## config.mk

```make
export PLATFORM = ihp-sg13g2
export DESIGN_NAME = pe_accum_bank_flat
export DESIGN_NICKNAME = d
export VERILOG_FILES = /design/src/rtl/pe_accum_bank_if.sv /design/src/rtl/pe_accum_bank.sv /design/src/flat_wrapper.sv
export SDC_FILE = /design/constraint.sdc
export NUM_CORES = 1
export LEC_CHECK = 0
export BUFFER_PORTS_ARGS = -buffer_cell sg13g2_buf_4
export CORE_ASPECT_RATIO = 1.5
export CORE_MARGIN = 24
export CORE_UTILIZATION = 60
export CTS_BUF_LIST = sg13g2_buf_16
export DETAILED_ROUTE_END_ITERATION = 10
export HOLD_SLACK_MARGIN = 0.15
export PLACE_DENSITY_LB_ADDON = 0.12
export SYNTH_ARGS = -nofsm -noshare
export SYNTH_HDL_FRONTEND = slang
export SYNTH_SLANG_ARGS = --single-unit
export TNS_END_PERCENT = 30
```

## constraint.sdc

```tcl
create_clock -name clk -period 3.3 [get_ports clk]
set_clock_uncertainty 0.15 [all_clocks]
set_input_delay 0.165 -clock clk [delete_from_list [all_inputs] [get_ports clk]]
set_output_delay 0.165 -clock clk [all_outputs]
set_load 0.1 [all_outputs]
```

## src/rtl/pe_accum_bank_if.sv

```systemverilog
// Beat-in / group-out handshake bundle for pe_accum_bank.
// master drives the beats and out_ready; slave is the accumulator bank.
`timescale 1ns/1ps
interface pe_accum_bank_if #(
  parameter int NUM_CH  = 4,
  parameter int IN_W    = 20,
  parameter int ACC_W   = 32,
  parameter int SHIFT_W = 3,
  parameter int CNT_W   = 8
);
  logic                    in_valid;
  logic                    in_ready;
  logic                    in_first;
  logic                    in_last;
  logic [SHIFT_W-1:0]      in_shift;
  logic [NUM_CH*IN_W-1:0]  in_sum;
  logic                    out_valid;
  logic                    out_ready;
  logic [NUM_CH*ACC_W-1:0] out_sum;
  logic [NUM_CH-1:0]       out_sat;
  logic [CNT_W-1:0]        out_beats;
  logic                    err_restart;

  modport master (
    output in_valid, in_first, in_last, in_shift, in_sum, out_ready,
    input  in_ready, out_valid, out_sum, out_sat, out_beats, err_restart
  );

  modport slave (
    input  in_valid, in_first, in_last, in_shift, in_sum, out_ready,
    output in_ready, out_valid, out_sum, out_sat, out_beats, err_restart
  );
endinterface

```

## src/rtl/pe_accum_bank.sv

```systemverilog
// Multi-lane saturating accumulator for shifted PE partial sums, grouped by
// first/last markers, with a valid/ready output register for the finished group.
`timescale 1ns/1ps
module pe_accum_bank #(
  parameter int NUM_CH  = 4,
  parameter int IN_W    = 20,
  parameter int ACC_W   = 32,
  parameter int SHIFT_W = 3,
  parameter int CNT_W   = 8
) (
  input  logic             clk,
  input  logic             reset,
  pe_accum_bank_if.slave   bus
);

  typedef enum logic {IDLE, ACCUM} state_t;

  localparam logic [ACC_W-1:0] ACC_MAX = {1'b0, {(ACC_W-1){1'b1}}};
  localparam logic [ACC_W-1:0] ACC_MIN = {1'b1, {(ACC_W-1){1'b0}}};

  state_t                        state_q, state_d;
  logic [NUM_CH-1:0][ACC_W-1:0]  acc_q, acc_d, acc_next;
  logic [NUM_CH-1:0][ACC_W-1:0]  out_sum_q, out_sum_d;
  logic [NUM_CH-1:0]             sat_q, sat_d, sat_next;
  logic [NUM_CH-1:0]             out_sat_q, out_sat_d;
  logic [CNT_W-1:0]              cnt_q, cnt_d, cnt_next;
  logic [CNT_W-1:0]              out_beats_q, out_beats_d;
  logic                          out_valid_q, out_valid_d;
  logic                          err_q, err_d;
  logic                          in_ready, in_xfer, fresh;

  assign in_ready = !out_valid_q || bus.out_ready;
  assign in_xfer  = bus.in_valid && in_ready;
  // A beat starts a new group when none is open or when it carries in_first.
  assign fresh    = (state_q == IDLE) || bus.in_first;

  for (genvar g = 0; g < NUM_CH; g++) begin : g_lane
    logic [ACC_W-1:0] ext_sum;
    logic [ACC_W-1:0] term;
    logic [ACC_W:0]   wide;
    logic             ovf;

    assign ext_sum = {{(ACC_W-IN_W){bus.in_sum[g*IN_W+IN_W-1]}}, bus.in_sum[g*IN_W +: IN_W]};
    assign term    = ext_sum << bus.in_shift;
    assign wide    = {acc_q[g][ACC_W-1], acc_q[g]} + {term[ACC_W-1], term};
    // Overflow when the extra sign bit disagrees with the ACC_W-bit sign.
    assign ovf     = wide[ACC_W] != wide[ACC_W-1];
    assign acc_next[g] = fresh ? term :
                         ovf   ? (wide[ACC_W] ? ACC_MIN : ACC_MAX) :
                                 wide[ACC_W-1:0];
    assign sat_next[g] = !fresh && (sat_q[g] || ovf);
  end

  assign cnt_next = fresh   ? CNT_W'(1) :
                    (&cnt_q) ? cnt_q    : cnt_q + 1'b1;

  always_comb begin
    state_d     = state_q;
    acc_d       = acc_q;
    sat_d       = sat_q;
    cnt_d       = cnt_q;
    out_sum_d   = out_sum_q;
    out_sat_d   = out_sat_q;
    out_beats_d = out_beats_q;
    out_valid_d = out_valid_q && !bus.out_ready;
    err_d       = 1'b0;
    if (in_xfer) begin
      err_d = (state_q == ACCUM) && bus.in_first;
      if (bus.in_last) begin
        out_sum_d   = acc_next;
        out_sat_d   = sat_next;
        out_beats_d = cnt_next;
        out_valid_d = 1'b1;
        acc_d       = '0;
        sat_d       = '0;
        cnt_d       = '0;
        state_d     = IDLE;
      end else begin
        acc_d   = acc_next;
        sat_d   = sat_next;
        cnt_d   = cnt_next;
        state_d = ACCUM;
      end
    end
  end

  always_ff @(posedge clk or negedge reset) begin
    if (!reset) begin
      state_q     <= IDLE;
      acc_q       <= '0;
      sat_q       <= '0;
      cnt_q       <= '0;
      out_sum_q   <= '0;
      out_sat_q   <= '0;
      out_beats_q <= '0;
      out_valid_q <= 1'b0;
      err_q       <= 1'b0;
    end else begin
      state_q     <= state_d;
      acc_q       <= acc_d;
      sat_q       <= sat_d;
      cnt_q       <= cnt_d;
      out_sum_q   <= out_sum_d;
      out_sat_q   <= out_sat_d;
      out_beats_q <= out_beats_d;
      out_valid_q <= out_valid_d;
      err_q       <= err_d;
    end
  end

  assign bus.in_ready    = in_ready;
  assign bus.out_valid   = out_valid_q;
  assign bus.out_sum     = out_sum_q;
  assign bus.out_sat     = out_sat_q;
  assign bus.out_beats   = out_beats_q;
  assign bus.err_restart = err_q;

endmodule

```

## src/flat_wrapper.sv

```systemverilog
// flat-port wrapper written by rule: the top's interface ports become plain ports
module pe_accum_bank_flat 
#(
  parameter int NUM_CH  = 4,
  parameter int IN_W    = 20,
  parameter int ACC_W   = 32,
  parameter int SHIFT_W = 3,
  parameter int CNT_W   = 8
)
  (clk, reset, bus_in_valid, bus_in_first, bus_in_last, bus_in_shift, bus_in_sum, bus_out_ready, bus_in_ready, bus_out_valid, bus_out_sum, bus_out_sat, bus_out_beats, bus_err_restart);
  pe_accum_bank_if #(.NUM_CH(NUM_CH), .IN_W(IN_W), .ACC_W(ACC_W), .SHIFT_W(SHIFT_W), .CNT_W(CNT_W)) bus_i ();
  input  logic clk;
  input  logic reset;
  input wire logic [$bits(bus_i.in_valid)-1:0] bus_in_valid;
  input wire logic [$bits(bus_i.in_first)-1:0] bus_in_first;
  input wire logic [$bits(bus_i.in_last)-1:0] bus_in_last;
  input wire logic [$bits(bus_i.in_shift)-1:0] bus_in_shift;
  input wire logic [$bits(bus_i.in_sum)-1:0] bus_in_sum;
  input wire logic [$bits(bus_i.out_ready)-1:0] bus_out_ready;
  output wire logic [$bits(bus_i.in_ready)-1:0] bus_in_ready;
  output wire logic [$bits(bus_i.out_valid)-1:0] bus_out_valid;
  output wire logic [$bits(bus_i.out_sum)-1:0] bus_out_sum;
  output wire logic [$bits(bus_i.out_sat)-1:0] bus_out_sat;
  output wire logic [$bits(bus_i.out_beats)-1:0] bus_out_beats;
  output wire logic [$bits(bus_i.err_restart)-1:0] bus_err_restart;
  assign bus_i.in_valid = bus_in_valid;
  assign bus_i.in_first = bus_in_first;
  assign bus_i.in_last = bus_in_last;
  assign bus_i.in_shift = bus_in_shift;
  assign bus_i.in_sum = bus_in_sum;
  assign bus_i.out_ready = bus_out_ready;
  assign bus_in_ready = bus_i.in_ready;
  assign bus_out_valid = bus_i.out_valid;
  assign bus_out_sum = bus_i.out_sum;
  assign bus_out_sat = bus_i.out_sat;
  assign bus_out_beats = bus_i.out_beats;
  assign bus_err_restart = bus_i.err_restart;
  pe_accum_bank #(.NUM_CH(NUM_CH), .IN_W(IN_W), .ACC_W(ACC_W), .SHIFT_W(SHIFT_W), .CNT_W(CNT_W)) u_core (.clk(clk), .reset(reset), .bus(bus_i));
endmodule
```

# After elaboration in Yosys (flattened, before gate mapping)
# Index checks and enable logic that the tools add are counted.
[word_totals]
register_bits = 283
in_bits = 89
out_inout_bits = 143
word_cells = 68
[classes]
addsub = 5
eq_ne = 4
shifts = 4
mux = 21
bitwise = 1
n_reduce_logical = 18
[ops]
columns = ["cell", "count"]
rows = [
  ["2-to-1 mux 32 bit", 12],
  ["adder 32 x 32 -> 33 bit", 4],
  ["2-to-1 mux 128 bit", 1],
  ["left shift 32 x 3 -> 32 bit", 4],
  ["2-to-1 mux 8 bit", 3],
  ["adder 8 x 1 -> 8 bit (second input constant)", 1],
  ["AND reduction 8 bit", 1],
  ["logical AND 1 bit", 7],
  ["logical OR 1 bit", 6],
  ["2-to-1 mux 1 bit", 4],
  ["2-to-1 mux 4 bit", 1],
  ["!= test 1 bit", 4],
  ["zero test 1 bit", 3],
  ["AND reduction 2 bit", 1],
  ["NOT 1 bit", 1],
]

# Depth between registers and ports, before layout
# Gate-level depths: netlist of the first run.
[logic_depth]
word_depth = 6
ltp_mapped = 25
depth_no_buf = 14

# Worst setup path after synthesis of the first run
# OpenSTA, ideal clock, no wires.
[synth_path]
path_type = "input-to-reg"
startpoint = "input port bus_in_shift[0]"
endpoint = "register u_core.out_sum_q (netlist bit u_core.bus.out_sum[84])"
setup_ns = 0.126
t_arrival_ns = 2.535
required_ns = 3.024
slack_ns = 0.489
cell_stages = 24
n_path_buf = 11
path_cell_list = "buf_8 buf_16 buf_16 buf_16 buf_8 mux4_1 mux2_1 buf_1 a21oi_1 o21ai_1 a221oi_1 and3_1 o21ai_1 buf_4 and4_1 buf_4 o21ai_1 buf_4 nand3b_1 buf_8 buf_8 a21o_1 a221oi_1 o21ai_1"
[synth_via]
elab_chain_len = 5
elab_cells_between_ends = 6
classes_between = "1 x add/sub; 1 x eq/ne; 1 x shift; 3 x mux"
[synth_rtl]
columns = ["element", "line_no", "source"]
rows = [
  ["start, declared", "flat_wrapper.sv:17", "input wire logic [$bits(bus_i.in_shift)-1:0] bus_in_shift;"],
  ["left shift 32 x 3 -> 32 bit (*)", "pe_accum_bank.sv:44", "assign term = ext_sum << bus.in_shift;"],
  ["adder 32 x 32 -> 33 bit", "pe_accum_bank.sv:45", "assign wide = {acc_q[g][ACC_W-1], acc_q[g]} + {term[ACC_W-1], term};"],
  ["2-to-1 mux 32 bit or != test 1 bit (tied branches)", "pe_accum_bank.sv:49, pe_accum_bank.sv:47", ""],
  ["2-to-1 mux 32 bit", "pe_accum_bank.sv:49", "ovf ? (wide[ACC_W] ? ACC_MIN : ACC_MAX) :"],
  ["2-to-1 mux 32 bit (*)", "pe_accum_bank.sv:48", "assign acc_next[g] = fresh ? term :"],
  ["end signal, assigned", "pe_accum_bank.sv:103", "out_sum_q <= out_sum_d;"],
  ["end, declared", "pe_accum_bank.sv:23", "logic [NUM_CH-1:0][ACC_W-1:0] out_sum_q, out_sum_d;"],
]
# Mark *: on every way between the ends. The rest lies on a longest branch, timed or not.
# A chain may end at the register's enable or synchronous reset.

# Worst setup path in the final report of the first run
[layout_path]
startpoint = "input port bus_in_sum[20]"
endpoint = "register u_core.out_sum_q (netlist bit u_core.bus.out_sum[62])"
[layout_via]
elab_chain_len = 5
elab_cells_between_ends = 6
classes_between = "1 x add/sub; 1 x eq/ne; 1 x shift; 3 x mux"
[layout_rtl]
columns = ["element", "line_no", "source"]
rows = [
  ["start, declared", "flat_wrapper.sv:18", "input wire logic [$bits(bus_i.in_sum)-1:0] bus_in_sum;"],
  ["left shift 32 x 3 -> 32 bit (*)", "pe_accum_bank.sv:44", ""],
  ["adder 32 x 32 -> 33 bit", "pe_accum_bank.sv:45", ""],
  ["2-to-1 mux 32 bit or != test 1 bit (tied branches)", "pe_accum_bank.sv:49, pe_accum_bank.sv:47", ""],
  ["2-to-1 mux 32 bit", "pe_accum_bank.sv:49", ""],
  ["2-to-1 mux 32 bit (*)", "pe_accum_bank.sv:48", ""],
]
# Marks and branches as above.

==> results of run 1 <==
-- layout make-up --
type,count,area (sq um)
inverters,93,510
clock buffers,50,2270
fillers,3579,23600
flip-flops and latches,283,13900
repair buffers,653,7420
multi-input cells,2323,25300
-- per-layer routing --
layer	wire length (microns)	global-route usage	part of all wire
Metal2	52300	0.334	0.49
Metal3	45400	0.200	0.43
Metal4	8480	0.00934	0.080
Metal5	44	0	0.00041
-- flip-flops by register name, indices dropped and copies added, names as in the netlist --
register	flops
u_core.state_q	1
u_core.bus.out_valid	1
u_core.bus.err_restart	1
u_core.bus.out_sat	4
u_core.cnt_q	8
u_core.sat_q	4
u_core.acc_q	128
u_core.bus.out_sum	128
u_core.bus.out_beats	8
-- per-stage QoR --
stage	instances	utilization	power, mW	setup WS, ns	area [sq um]
2_1_floorplan	3162	-	9.56	0.489	44300
3_3_place_gp	3273	0.629	10.6	0.0802	45900
3_5_place_dp	3273	0.629	10.7	-0.0474	45900
4_1_cts	3398	0.677	14.2	0.221	49300
5_1_grt	3402	0.677	14.8	0.0192	49400
6_report	3402	0.677	14.2	0.149	49400
-- worst max path at each step --
| stage | startpoint | to | slack, ns | cells after the start |
|---|---|---|---|---|
| after floorplan | bus_in_shift[0] | u_core.bus.out_sum[84] | 0.49 | 24 |
| after global placement | bus_in_shift[1] | u_core.bus.out_sum[116] | 0.08 | 20 |
| after detailed placement | bus_in_shift[1] | u_core.bus.out_sum[62] | -0.05 | 19 |
| after CTS | bus_in_sum[20] | u_core.acc_q[41] | 0.22 | 17 |
| after global routing | bus_in_shift[1] | u_core.acc_q[75] | 0.02 | 17 |
| final | bus_in_sum[20] | u_core.bus.out_sum[62] | 0.15 | 18 |
-- repair_timing --
action,CTS,global route
setup endpoints to repair,0,13
endpoints found under the hold margin,87,0
hold buffers,75,0
setup buffers,0,4
-- power groups by stage --
| stage | clock network, mW | logic [mW] | registers, mW |
|---|---|---|---|
| detailed placement | 0 | 4.77 | 5.91 |
| global route | 3.45 | 5.36 | 5.94 |
| global placement | 0 | 4.67 | 5.90 |
| finish | 3.33 | 5.03 | 5.88 |
| floorplan | 0 | 2.58 | 6.97 |
| CTS | 3.33 | 5.00 | 5.87 |
-- worst min-delay path, stage by stage (launching register included) --
cell and delay, ns:
sg13g2_dfrbpq_1 0.18, sg13g2_nand2_1 0.04, sg13g2_o21ai_1 0.04
-- cell families after synthesis --
kind of cell / share of synthesized area
flops: 0.313
compound gates: 0.197
mux: 0.114
xor+xnor: 0.0410
simple gates: 0.219
buf+inv: 0.115
-- layout by cell type (no fill, tap or decap), types with 6 or more instances in the layout --
| master | instances |
|---|---|
| sg13g2_o21ai_1 | 490 |
| sg13g2_nand2_1 | 373 |
| sg13g2_buf_1 | 298 |
| sg13g2_dfrbpq_1 | 283 |
| sg13g2_buf_4 | 235 |
| sg13g2_nor2_1 | 184 |
| sg13g2_a21oi_1 | 174 |
| sg13g2_mux2_1 | 132 |
| sg13g2_a22oi_1 | 98 |
| sg13g2_and2_1 | 92 |
| sg13g2_inv_1 | 91 |
| sg13g2_xnor2_1 | 89 |
| sg13g2_nand2b_1 | 77 |
| sg13g2_a21o_1 | 75 |
| sg13g2_dlygate4sd3_1 | 75 |
| sg13g2_nand3_1 | 70 |
| sg13g2_mux4_1 | 67 |
| sg13g2_nor3_1 | 63 |
| sg13g2_buf_16 | 50 |
| sg13g2_nor2b_1 | 45 |
| sg13g2_a221oi_1 | 44 |
| sg13g2_or2_1 | 40 |
| sg13g2_xor2_1 | 36 |
| sg13g2_buf_2 | 30 |
| sg13g2_nor4_1 | 28 |
| sg13g2_nand4_1 | 28 |
| sg13g2_and3_1 | 19 |
| sg13g2_nand3b_1 | 16 |
| sg13g2_buf_8 | 15 |
| sg13g2_and4_1 | 14 |
| sg13g2_or3_1 | 14 |
| sg13g2_nor4_2 | 12 |
| sg13g2_nor2_2 | 9 |
| sg13g2_or4_1 | 9 |
| sg13g2_nor3_2 | 8 |
| sg13g2_mux2_2 | 6 |
==> impl_metrics.sql, run 1 <==
INSERT INTO impl_metrics (metric_group, metric, value, unit) VALUES
('power_and_ir_drop', 'power.clock.fraction', '0.234', ''),
('synthesis', 'ys_warn_count', '1', ''),
('synthesis', 'synth_cell_type_count', '40', ''),
('drt', 'drtAntennaViolNets', '0', ''),
('floorplan', 'num_io_pins', '232', ''),
('synthesis', 'synth.most_common_cell', 'sg13g2_o21ai_1', ''),
('run', 'maxCapViolations', '0', ''),
('synthesis', 'yosys_top_cell_area_share', '0.313', ''),
('clock_network', 'clock_tree.root_cell', 'sg13g2_buf_16', ''),
('power_and_ir_drop', 'vdd.ir_drop.worst', '0.00755', 'V'),
('status', 'status', 'complete, no violations', ''),
('floorplan', 'floorplan.core_area', '72900', 'sq um'),
('power_and_ir_drop', 'power.leakage', '1820', 'nW'),
('sta', 'worst_slew_margin_rel', '0.789', ''),
('global_routing', 'grt_overflow_total', '0', ''),
('global_routing', 'first_global_vias', '22800', ''),
('sta', 'timing.final.crit_period', '3.15', 'ns'),
('critical_path', 'r2r.worst_path.cells', '16', ''),
('clock_network', 'cts_max_path_buffers', '3', ''),
('synthesis', 'mean_cell_area_of_the_mapped_netlist', '14.0', 'sq um'),
('clock_network', 'cts_resized', '0', ''),
('sta', 'final_max_slew_viol_count', '0', ''),
('clock_network', 'clock_tree_from_tritoncts', 'done', ''),
('sta', 'fanout_violations', '0', ''),
('synthesis', 'syn_nets', '3251', ''),
('finish', 'area_delta_synth_final', '11.5', '%'),
('sta', 'grt_setup_unrepaired', 'false', ''),
('drt', 'detail_route.wirelength', '106', 'mm'),
('critical_path', 'worstSetupPathType', 'in2reg', ''),
('synthesis', 'ys_top_cells_by_count', 'sg13g2_o21ai_1 (490), sg13g2_nand2_1 (373), sg13g2_buf_1 (305)', ''),
('critical_path', 'wp_data_required', '3.29', 'ns'),
('power_and_ir_drop', 'power_frac_seq', '0.413', ''),
('critical_path', 'cell_with_the_largest_stage_delay_on_the_worst_path', 'sg13g2_dlygate4sd3_1', ''),
('sta', 'hold_viol_final', '0', ''),
('synthesis', 'yosysSeqAreaShare', '0.313', ''),
('worst_hold_path', 'worst_hold_path.endpoint', 'u_core.bus.out_sum[35]', ''),
('global_routing', 'grt_first_pass_wirelength', '161', 'mm'),
('critical_path', 'timing.rr.end', 'u_core.bus.out_sum[62]', ''),
('power_and_ir_drop', 'combinationalPowerShare', '0.353', ''),
('floorplan', 'tap_cells', '0', ''),
('sta', 'finalSetupTns', '0', 'ns'),
('synthesis', 'synthCells', '3162', ''),
('synthesis', 'post_synth_instance_area', '44300', 'sq um'),
('floorplan', 'die_area', '103000', 'sq um'),
('critical_path', 'crit_path_cell_chain', 'dlygate4sd3_1 -> buf_4 -> mux2_2 -> nand3b_1 -> a21o_1 -> a221oi_1 -> a221oi_1 -> buf_2 -> nor4_2 -> or4_1 -> nand4_1 -> o21ai_1 -> nand3_1 -> buf_1 -> nor2_2 -> a22oi_1 -> mux2_1 -> o21ai_1', ''),
('finish', 'insertedDiodeCount', '0', ''),
('drt', 'detail_route.vias_per_cell', '7.10', ''),
('synthesis', 'ys_top_cells_by_area', 'sg13g2_dfrbpq_1 (31%), sg13g2_o21ai_1 (10%), sg13g2_nand2_1 (6.1%), sg13g2_mux4_1 (5.8%), sg13g2_mux2_1 (5.4%)', ''),
('sta', 'hold-worst-slack', '0.145', 'ns'),
('clock_network', 'cts-buffers-inserted', '45', ''),
('place', 'detailed_place_hpwl', '85.1', 'mm'),
('critical_path', 'reg2reg_slack', '0.47', 'ns'),
('drt', 'post-route-drc-count', '0', ''),
('worst_hold_path', 'holdPathStages', '2', ''),
('clock_network', 'cts-htree-levels', '3', ''),
('critical_path', 'worstPathBufferInverterCount', '4', ''),
('critical_path', 'slowest_delay', '0.35', 'ns'),
('global_routing', 'grt_max_degree', '9', ''),
('critical_path', 'reg2reg_from', 'u_core.acc_q[32]', ''),
('critical_path', 'cp_top_family', 'simple AND/OR/NAND/NOR gates', ''),
('power_and_ir_drop', 'power_report.internal_total', '9.50', 'mW'),
('place', 'routabilityCongestion', '0.590', ''),
('power_and_ir_drop', 'p_switching', '4.73', 'mW'),
('floorplan', 'die_h', '381', 'microns'),
('clock_network', 'clock_input_transition_at_the_sequential_cells_of_the_worst_setup_and_hold_paths', '0.03', 'ns'),
('global_routing', 'number_of_antenna_violations_at_the_first_check_in_global_routing', '0', ''),
('critical_path', 'critPathArrivalTime', '3.14', 'ns'),
('synthesis', 'synthDominantAreaCellType', 'sg13g2_dfrbpq_1', ''),
('floorplan', 'die_width', '270', 'microns'),
('drt', 'drt-pass1-iter-count', '5', ''),
('sta', 'timing.final.setup_violations', '0', '');
(Power assumes the default switching activity.)
==> run 2: changes to the inputs <==
- BUFFER_PORTS_ARGS: -buffer_cell sg13g2_buf_4 -> unset
- DONT_BUFFER_PORTS: unset -> 1
==> run 2 against run 1 <==
  * The run now ends with negative hold slack unresolved
  * Sequential power is 23% higher
  * Global-route usage down 0.60 points
  * Setup slack gained 0.13 ns
  * Clock-buffer cell count did not move
  * Die area did not move
  * Via count is 7.1% lower
  * Power is 6.2% lower
  * Register-to-register slack lost 0.11 ns
  * Core utilization down 7.0 points
  * Critical path type unchanged
  * Largest power group unchanged
  * Highest routed layer unchanged
==> impl_metrics.sql, run 2 (synthesized netlist as in run 1, its figures left out) <==
INSERT INTO impl_metrics (metric_group, metric, value, unit) VALUES
('critical_path', 'critical_path_depth', '15', ''),
('sta', 'timing.final.setup_violations', '0', ''),
('sta', 'hold_viol_final', '20', ''),
('place', 'detailed_place_hpwl', '77.7', 'mm'),
('critical_path', 'crit_path_cell_chain', 'dlygate4sd3_1 -> mux2_2 -> nand3b_1 -> nand3_1 -> a221oi_1 -> a221oi_1 -> nor4_2 -> or4_1 -> nand3_1 -> a21oi_1 -> nor2_1 -> nand4_1 -> o21ai_1 -> a22oi_1 -> mux2_1', ''),
('critical_path', 'critPathArrivalTime', '3.02', 'ns'),
('place', 'post-place-ws', '0.0840', 'ns'),
('clock_network', 'clock_tree_from_tritoncts', 'done', ''),
('place', 'routabilityCongestion', '0.592', ''),
('power_and_ir_drop', 'power.leakage', '2050', 'nW'),
('critical_path', 'critical_path.endpoint', 'u_core.bus.out_sum[45]', ''),
('worst_hold_path', 'holdCritPathClass', 'in2async', ''),
('critical_path', 'timing.rr.end', 'u_core.acc_q[100]', ''),
('finish', 'insertedDiodeCount', '0', ''),
('global_routing', 'grt_max_degree', '240', ''),
('power_and_ir_drop', 'power_frac_seq', '0.543', ''),
('place', 'portBuffers', '0', ''),
('floorplan', 'initial_core_util', '0.607', ''),
('power_and_ir_drop', 'vdd.ir_drop.worst', '0.00571', 'V'),
('sta', 'hold-worst-slack', '-0.0507', 'ns'),
('critical_path', 'critical_path.startpoint_type', 'primary input', ''),
('sta', 'finalCritPeriodShare', '0.914', ''),
('clock_network', 'worst_skew_pair.late_latency', '0.28', 'ns'),
('clock_network', 'clock_input_transition_at_the_sequential_cells_of_the_worst_setup_and_hold_paths', '0.03', 'ns'),
('critical_path', 'cp_top_family', 'simple AND/OR/NAND/NOR gates', ''),
('global_routing', 'groute.usage.overall', '0.126', ''),
('power_and_ir_drop', 'cellPowerDensity', '302', 'nW/um^2'),
('drt', 'vias', '22400', ''),
('floorplan', 'fp-row-count', '87', ''),
('finish', 'area_delta_synth_final', '-0.0164', '%'),
('sta', 'fanout_violations', '0', ''),
('clock_network', 'cts_setup_buffers', '0', ''),
('sta', 'finalSetupTns', '0', 'ns'),
('run', 'maxCapViolations', '0', ''),
('power_and_ir_drop', 'p_sw_frac', '0.334', ''),
('critical_path', 'startpoint', 'bus_in_sum[20]', ''),
('finish', 'final_common_cell', 'sg13g2_o21ai_1', ''),
('finish', 'commonest_non_fill_non_tap_cells_in_the_layout', 'sg13g2_o21ai_1 (490), sg13g2_nand2_1 (373), sg13g2_dfrbpq_1 (283)', ''),
('sta', 'timing.final.crit_period', '3.02', 'ns'),
('critical_path', 'r2r.worst_path.cells', '15', ''),
('drt', 'drt-pass1-iter-count', '5', ''),
('sta', 'worst_slew_margin_rel', '0.747', ''),
('sta', 'tightestPinTransition', '0.635', 'ns'),
('drt', 'wl_metal2', '50.0', 'mm'),
('drt', 'metal3RoutedLength', '45.1', 'mm'),
('drt', 'dr_wl_metal4', '6.95', 'mm'),
('global_routing', 'first_global_vias', '20700', ''),
('critical_path', 'reg2reg_slack', '0.36', 'ns'),
('finish', 'drive_gt1_frac', '0.0434', ''),
('place', 'place_area', '41500', 'sq um'),
('clock_network', 'cts-htree-levels', '3', ''),
('clock_network', 'num_clock_sinks', '283', ''),
('drt', 'post-route-drc-count', '0', ''),
('finish', 'layout.cell_area.non_filler', '44300', 'sq um'),
('sta', 'postLayoutSetupSlackWorst', '0.282', 'ns'),
('critical_path', 'cell_with_the_largest_stage_delay_on_the_worst_path', 'sg13g2_nand4_1', ''),
('global_routing', 'grt_overflow_total', '0', ''),
('critical_path', 'reg2reg_from', 'u_core.acc_q[96]', ''),
('power_and_ir_drop', 'power_consumption', '13.4', 'mW'),
('critical_path', 'cp_capture_type', 'register', ''),
('drt', 'dr.first_iter.drc_count', '1778', ''),
('power_and_ir_drop', 'p_switching', '4.46', 'mW'),
('floorplan', 'die_width', '270', 'microns'),
('floorplan', 'die_area', '103000', 'sq um'),
('critical_path', 'worstSetupPathType', 'in2reg', ''),
('critical_path', 'wp_data_required', '3.30', 'ns'),
('drt', 'drtAntennaViolNets', '0', ''),
('finish', 'fin_nets', '3102', ''),
('drt', 'route.detailed.wl_per_inst', '33.9', 'microns'),
('clock_network', 'cts-buffers-inserted', '45', ''),
('power_and_ir_drop', 'power.clock.fraction', '0.248', ''),
('floorplan', 'floorplan.core_area', '72900', 'sq um'),
('critical_path', 'slowest_delay', '0.45', 'ns'),
('status', 'status', 'finished, violations left', ''),
('floorplan', 'tap_cells', '0', ''),
('floorplan', 'num_io_pins', '232', ''),
('clock_network', 'cts_resized', '0', ''),
('sta', 'max_clock_freq', '331', 'MHz'),
('drt', 'detail_route.vias_per_cell', '7.44', ''),
('sta', 'grt_setup_unrepaired', 'false', ''),
('drt', 'detail_route.wirelength', '102', 'mm'),
('power_and_ir_drop', 'power_report.internal_total', '8.90', 'mW'),
('critical_path', 'worst-path-max-fanout', '6', ''),
('global_routing', 'number_of_antenna_violations_at_the_first_check_in_global_routing', '0', ''),
('clock_network', 'clock_tree.root_cell', 'sg13g2_buf_16', ''),
('floorplan', 'die_h', '381', 'microns'),
('status', 'failing_checks', 'negative hold slack', ''),
('clock_network', 'cts_max_path_buffers', '3', ''),
('critical_path', 'worstPathBufferInverterCount', '1', ''),
('global_routing', 'grt_first_pass_wirelength', '152', 'mm'),
('power_and_ir_drop', 'combinationalPowerShare', '0.209', ''),
('sta', 'final_max_slew_viol_count', '0', '');
==> run 2: through the flow <==
step,std cells,util
finish,3016,0.607
global route,3016,0.607
CTS,3003,0.606
detailed placement,2927,0.569
floorplan,3162,-
global placement,2927,0.569
==> run 2: how the worst min path moves through the flow <==
stage                startpoint  slack, ns                      to
2_1_floorplan             reset       0.11         u_core.acc_q[0]
3_3_place_gp        bus_in_last       0.11        u_core.acc_q[95]
3_5_place_dp        bus_in_last       0.11        u_core.acc_q[95]
4_1_cts        u_core.acc_q[66]       0.15        u_core.acc_q[66]
5_1_grt         bus_in_shift[2]       0.18  u_core.bus.out_sum[66]
6_report                  reset      -0.05        u_core.acc_q[28]
==> run 2: area by class of cell <==
class | instances | area, sq um
timing repair buffer | 267 | 2320
fill | 3856 | 28700
multi-input combinational | 2323 | 25300
sequential | 283 | 13900
inverter | 93 | 510
clock buffer | 50 | 2270
==> run 2: routing by layer <==
layer   vias to the layer above  share of wire  global-route usage
Metal5                        -        0.00098                   0
Metal4                       15          0.068             0.00656
Metal3                     1054           0.44               0.193
Metal2                    10500           0.49               0.318
Metal1                    10900              -                   -
==> run 2: what timing repair did <==
action,in CTS,in global routing
hold buffers,26,1
endpoints found under the setup margin,0,0
hold endpoints to repair,140,3
==> run 2: power groups by stage <==
stage / combinational, mW / sequential, mW / clock, mW
floorplan: 2.58 / 6.97 / 0
global placement: 2.61 / 7.30 / 0
detailed placement: 2.69 / 7.31 / 0
global route: 3.06 / 7.35 / 3.47
CTS: 2.74 / 7.29 / 3.34
finish: 2.79 / 7.25 / 3.32
==> run 3: changes to the inputs <==
--- a/constraint.sdc
+++ b/constraint.sdc
@@ -4,2 +4,2 @@
 set_output_delay 0.165 -clock clk [all_outputs]
-set_load 0.1 [all_outputs]
+set_load 0.01 [all_outputs]
==> run 3 against run 2 <==
  * The run still ends with negative hold slack unresolved
  * Register-to-register slack gained 0.05 ns
  * Power shrank 9.1%
  * Combinational power is essentially flat
  * Sequential power shrank 17%
  * Fmax shrank 4.3%
  * Final cell count grew 0.60%
  * First-iteration DRC count shrank 6.4%
  * Via count grew 0.43%
  * Critical endpoint is now u_core.bus.out_sum[100]
  * Largest cell class unchanged
  * Largest power group unchanged
==> impl_metrics.sql, run 3 (synthesized netlist as in run 1, its figures left out) <==
INSERT INTO impl_metrics (metric_group, metric, value, unit) VALUES
('status', 'status', 'finished, violations left', ''),
('status', 'failing_checks', 'negative hold slack', ''),
('sta', 'postLayoutSetupSlackWorst', '0.146', 'ns'),
('clock_network', 'clock_input_transition_at_the_sequential_cells_of_the_worst_setup_and_hold_paths', '0.03', 'ns'),
('global_routing', 'groute.usage.overall', '0.126', ''),
('clock_network', 'cts-htree-levels', '3', ''),
('finish', 'fillerInstances', '3852', ''),
('global_routing', 'grt_max_degree', '252', ''),
('floorplan', 'die_width', '270', 'microns'),
('drt', 'vias', '22500', ''),
('worst_hold_path', 'holdCritPathClass', 'in2async', ''),
('drt', 'drt-pass1-iter-count', '5', ''),
('finish', 'insertedDiodeCount', '0', ''),
('clock_network', 'clock_tree.root_cell', 'sg13g2_buf_16', ''),
('place', 'place_area', '41400', 'sq um'),
('sta', 'tightestPinTransition', '0.738', 'ns'),
('global_routing', 'first_global_vias', '20900', ''),
('critical_path', 'cell_with_the_largest_stage_delay_on_the_worst_path', 'sg13g2_dlygate4sd3_1', ''),
('drt', 'post-route-drc-count', '0', ''),
('drt', 'metal3RoutedLength', '46.0', 'mm'),
('global_routing', 'grt_first_pass_wirelength', '152', 'mm'),
('critical_path', 'wp_data_required', '3.30', 'ns'),
('drt', 'drtAntennaViolNets', '0', ''),
('clock_network', 'cts_max_path_buffers', '3', ''),
('critical_path', 'critical_path.startpoint_type', 'primary input', ''),
('critical_path', 'reg2reg_slack', '0.41', 'ns'),
('finish', 'layout.cell_area.non_filler', '44600', 'sq um'),
('floorplan', 'die_area', '103000', 'sq um'),
('critical_path', 'reg2reg_from', 'u_core.acc_q[0]', ''),
('sta', 'hold_viol_final', '2', ''),
('drt', 'detail_route.vias_per_cell', '7.43', ''),
('place', 'routabilityCongestion', '0.601', ''),
('floorplan', 'initial_core_util', '0.607', ''),
('place', 'portBuffers', '0', ''),
('floorplan', 'die_h', '381', 'microns'),
('floorplan', 'fp-row-count', '87', ''),
('sta', 'final_max_slew_viol_count', '0', ''),
('sta', 'max_clock_freq', '317', 'MHz'),
('place', 'post-place-ws', '0.0894', 'ns'),
('power_and_ir_drop', 'vdd.ir_drop.worst', '0.00873', 'V'),
('global_routing', 'grt_overflow_total', '0', ''),
('clock_network', 'cts-buffers-inserted', '45', ''),
('clock_network', 'num_clock_sinks', '283', ''),
('drt', 'detail_route.wirelength', '103', 'mm'),
('critical_path', 'slowest_delay', '0.45', 'ns'),
('critical_path', 'cp_capture_type', 'register', ''),
('clock_network', 'worst_skew_pair.late_latency', '0.29', 'ns'),
('critical_path', 'crit_path_cell_chain', 'dlygate4sd3_1 -> nor3_2 -> buf_4 -> nand3_1 -> a221oi_1 -> buf_2 -> o21ai_1 -> and3_1 -> or4_1 -> nand3_1 -> a21oi_2 -> o21ai_1 -> buf_2 -> nand4_1 -> buf_1 -> buf_1 -> o21ai_1 -> a22oi_1 -> buf_4 -> o21ai_1', ''),
('global_routing', 'number_of_antenna_violations_at_the_first_check_in_global_routing', '0', ''),
('finish', 'drive_gt1_frac', '0.0412', ''),
('sta', 'fanout_violations', '0', ''),
('critical_path', 'startpoint', 'bus_in_shift[1]', ''),
('finish', 'fin_nets', '3120', ''),
('drt', 'route.detailed.wl_per_inst', '34.1', 'microns'),
('place', 'detailed_place_hpwl', '77.2', 'mm'),
('sta', 'worst_slew_margin_rel', '0.706', ''),
('sta', 'finalCritPeriodShare', '0.956', ''),
('finish', 'final_common_cell', 'sg13g2_o21ai_1', ''),
('floorplan', 'floorplan.core_area', '72900', 'sq um'),
('sta', 'hold-worst-slack', '-0.0153', 'ns'),
('floorplan', 'tap_cells', '0', ''),
('finish', 'commonest_non_fill_non_tap_cells_in_the_layout', 'sg13g2_o21ai_1 (490), sg13g2_nand2_1 (373), sg13g2_dfrbpq_1 (283)', ''),
('drt', 'dr.first_iter.drc_count', '1665', ''),
('power_and_ir_drop', 'cellPowerDensity', '272', 'nW/um^2'),
('sta', 'finalSetupTns', '0', 'ns'),
('critical_path', 'critPathArrivalTime', '3.15', 'ns'),
('power_and_ir_drop', 'power.leakage', '2030', 'nW'),
('drt', 'dr_wl_metal4', '6.54', 'mm'),
('critical_path', 'critical_path.most_common_cell', 'sg13g2_o21ai_1', ''),
('sta', 'timing.final.crit_period', '3.15', 'ns'),
('critical_path', 'worstSetupPathType', 'in2reg', ''),
('critical_path', 'worst-path-max-fanout', '104', ''),
('clock_network', 'clock_tree_from_tritoncts', 'done', ''),
('sta', 'grt_setup_unrepaired', 'false', ''),
('finish', 'area_delta_synth_final', '0.615', '%'),
('floorplan', 'num_io_pins', '232', ''),
('sta', 'timing.final.setup_violations', '0', ''),
('drt', 'highest_layer', 'Metal5', ''),
('drt', 'wl_metal2', '50.8', 'mm'),
('run', 'maxCapViolations', '0', '');
[run 3: cell types whose count changed in the layout (fill, tap and decap cells not counted), sizes merged]
| cell | delta |
|---|---|
| buf | -1 |
| dlygate4sd3 | +19 |
[run 3: timing repair]
| action | in CTS | in global routing |
|---|---|---|
| resized for setup | 0 | 2 |
| endpoints found under the hold margin | 134 | 17 |
| hold buffers | 33 | 13 |
| setup endpoints to repair | 0 | 69 |
| setup buffers | 0 | 3 |
[run 3: final timing paths]
path                                           end  cells past startpoint
setup reg to reg                   u_core.acc_q[0]                     16
max in group asynchronous   u_core.bus.out_sum[17]                      4
hold / removal                    u_core.acc_q[18]                      0
min in group clk                   u_core.cnt_q[4]                      2
setup / recovery           u_core.bus.out_sum[100]                     20
hold reg to reg                    u_core.cnt_q[4]                      2
[run 3: per-stage QoR]
stage | power [mW] | std cells | util | hold slack (ns)
final | 12.1 | 3034 | 0.611 | -0.0153
after detailed placement | 8.75 | 2924 | 0.568 | 0.121
after CTS | 12.1 | 3007 | 0.606 | 0.151
after global routing | 12.6 | 3034 | 0.611 | 0.152
after global placement | 8.66 | 2924 | 0.568 | 0.118
after floorplan | 8.31 | 3162 | - | 0.111
[run 3: power breakdown]
part | switching (mW) | internal (mW) | total [mW]
Sequential | 0.533 | 5.49 | 6.02
Clock | 1.11 | 2.20 | 3.31
Combinational | 1.59 | 1.21 | 2.80
Total | 3.23 | 8.90 | 12.1
[run 3: cell type report]
class | instances | area, sq um | area share
timing repair buffer | 285 | 2600 | 0.0583
sequential | 283 | 13900 | 0.311
clock buffer | 50 | 2270 | 0.0509
inverter | 93 | 510 | 0.0114
multi-input combinational | 2323 | 25300 | 0.568
[run 3: layer usage]
layer   up-vias  global-route usage
Metal2    10600               0.314
Metal1    10900                   -
Metal3     1038               0.197
Metal5        -                   0
Metal4       17             0.00623
[run 3: critical path: cells and delay by family]
| family | cells | cell delay (ns) |
|---|---|---|
| buffers and inverters | 7 | 1.30 |
| AND/OR/NAND/NOR | 6 | 0.89 |
| AO/OA/AOI/OAI | 7 | 0.77 |
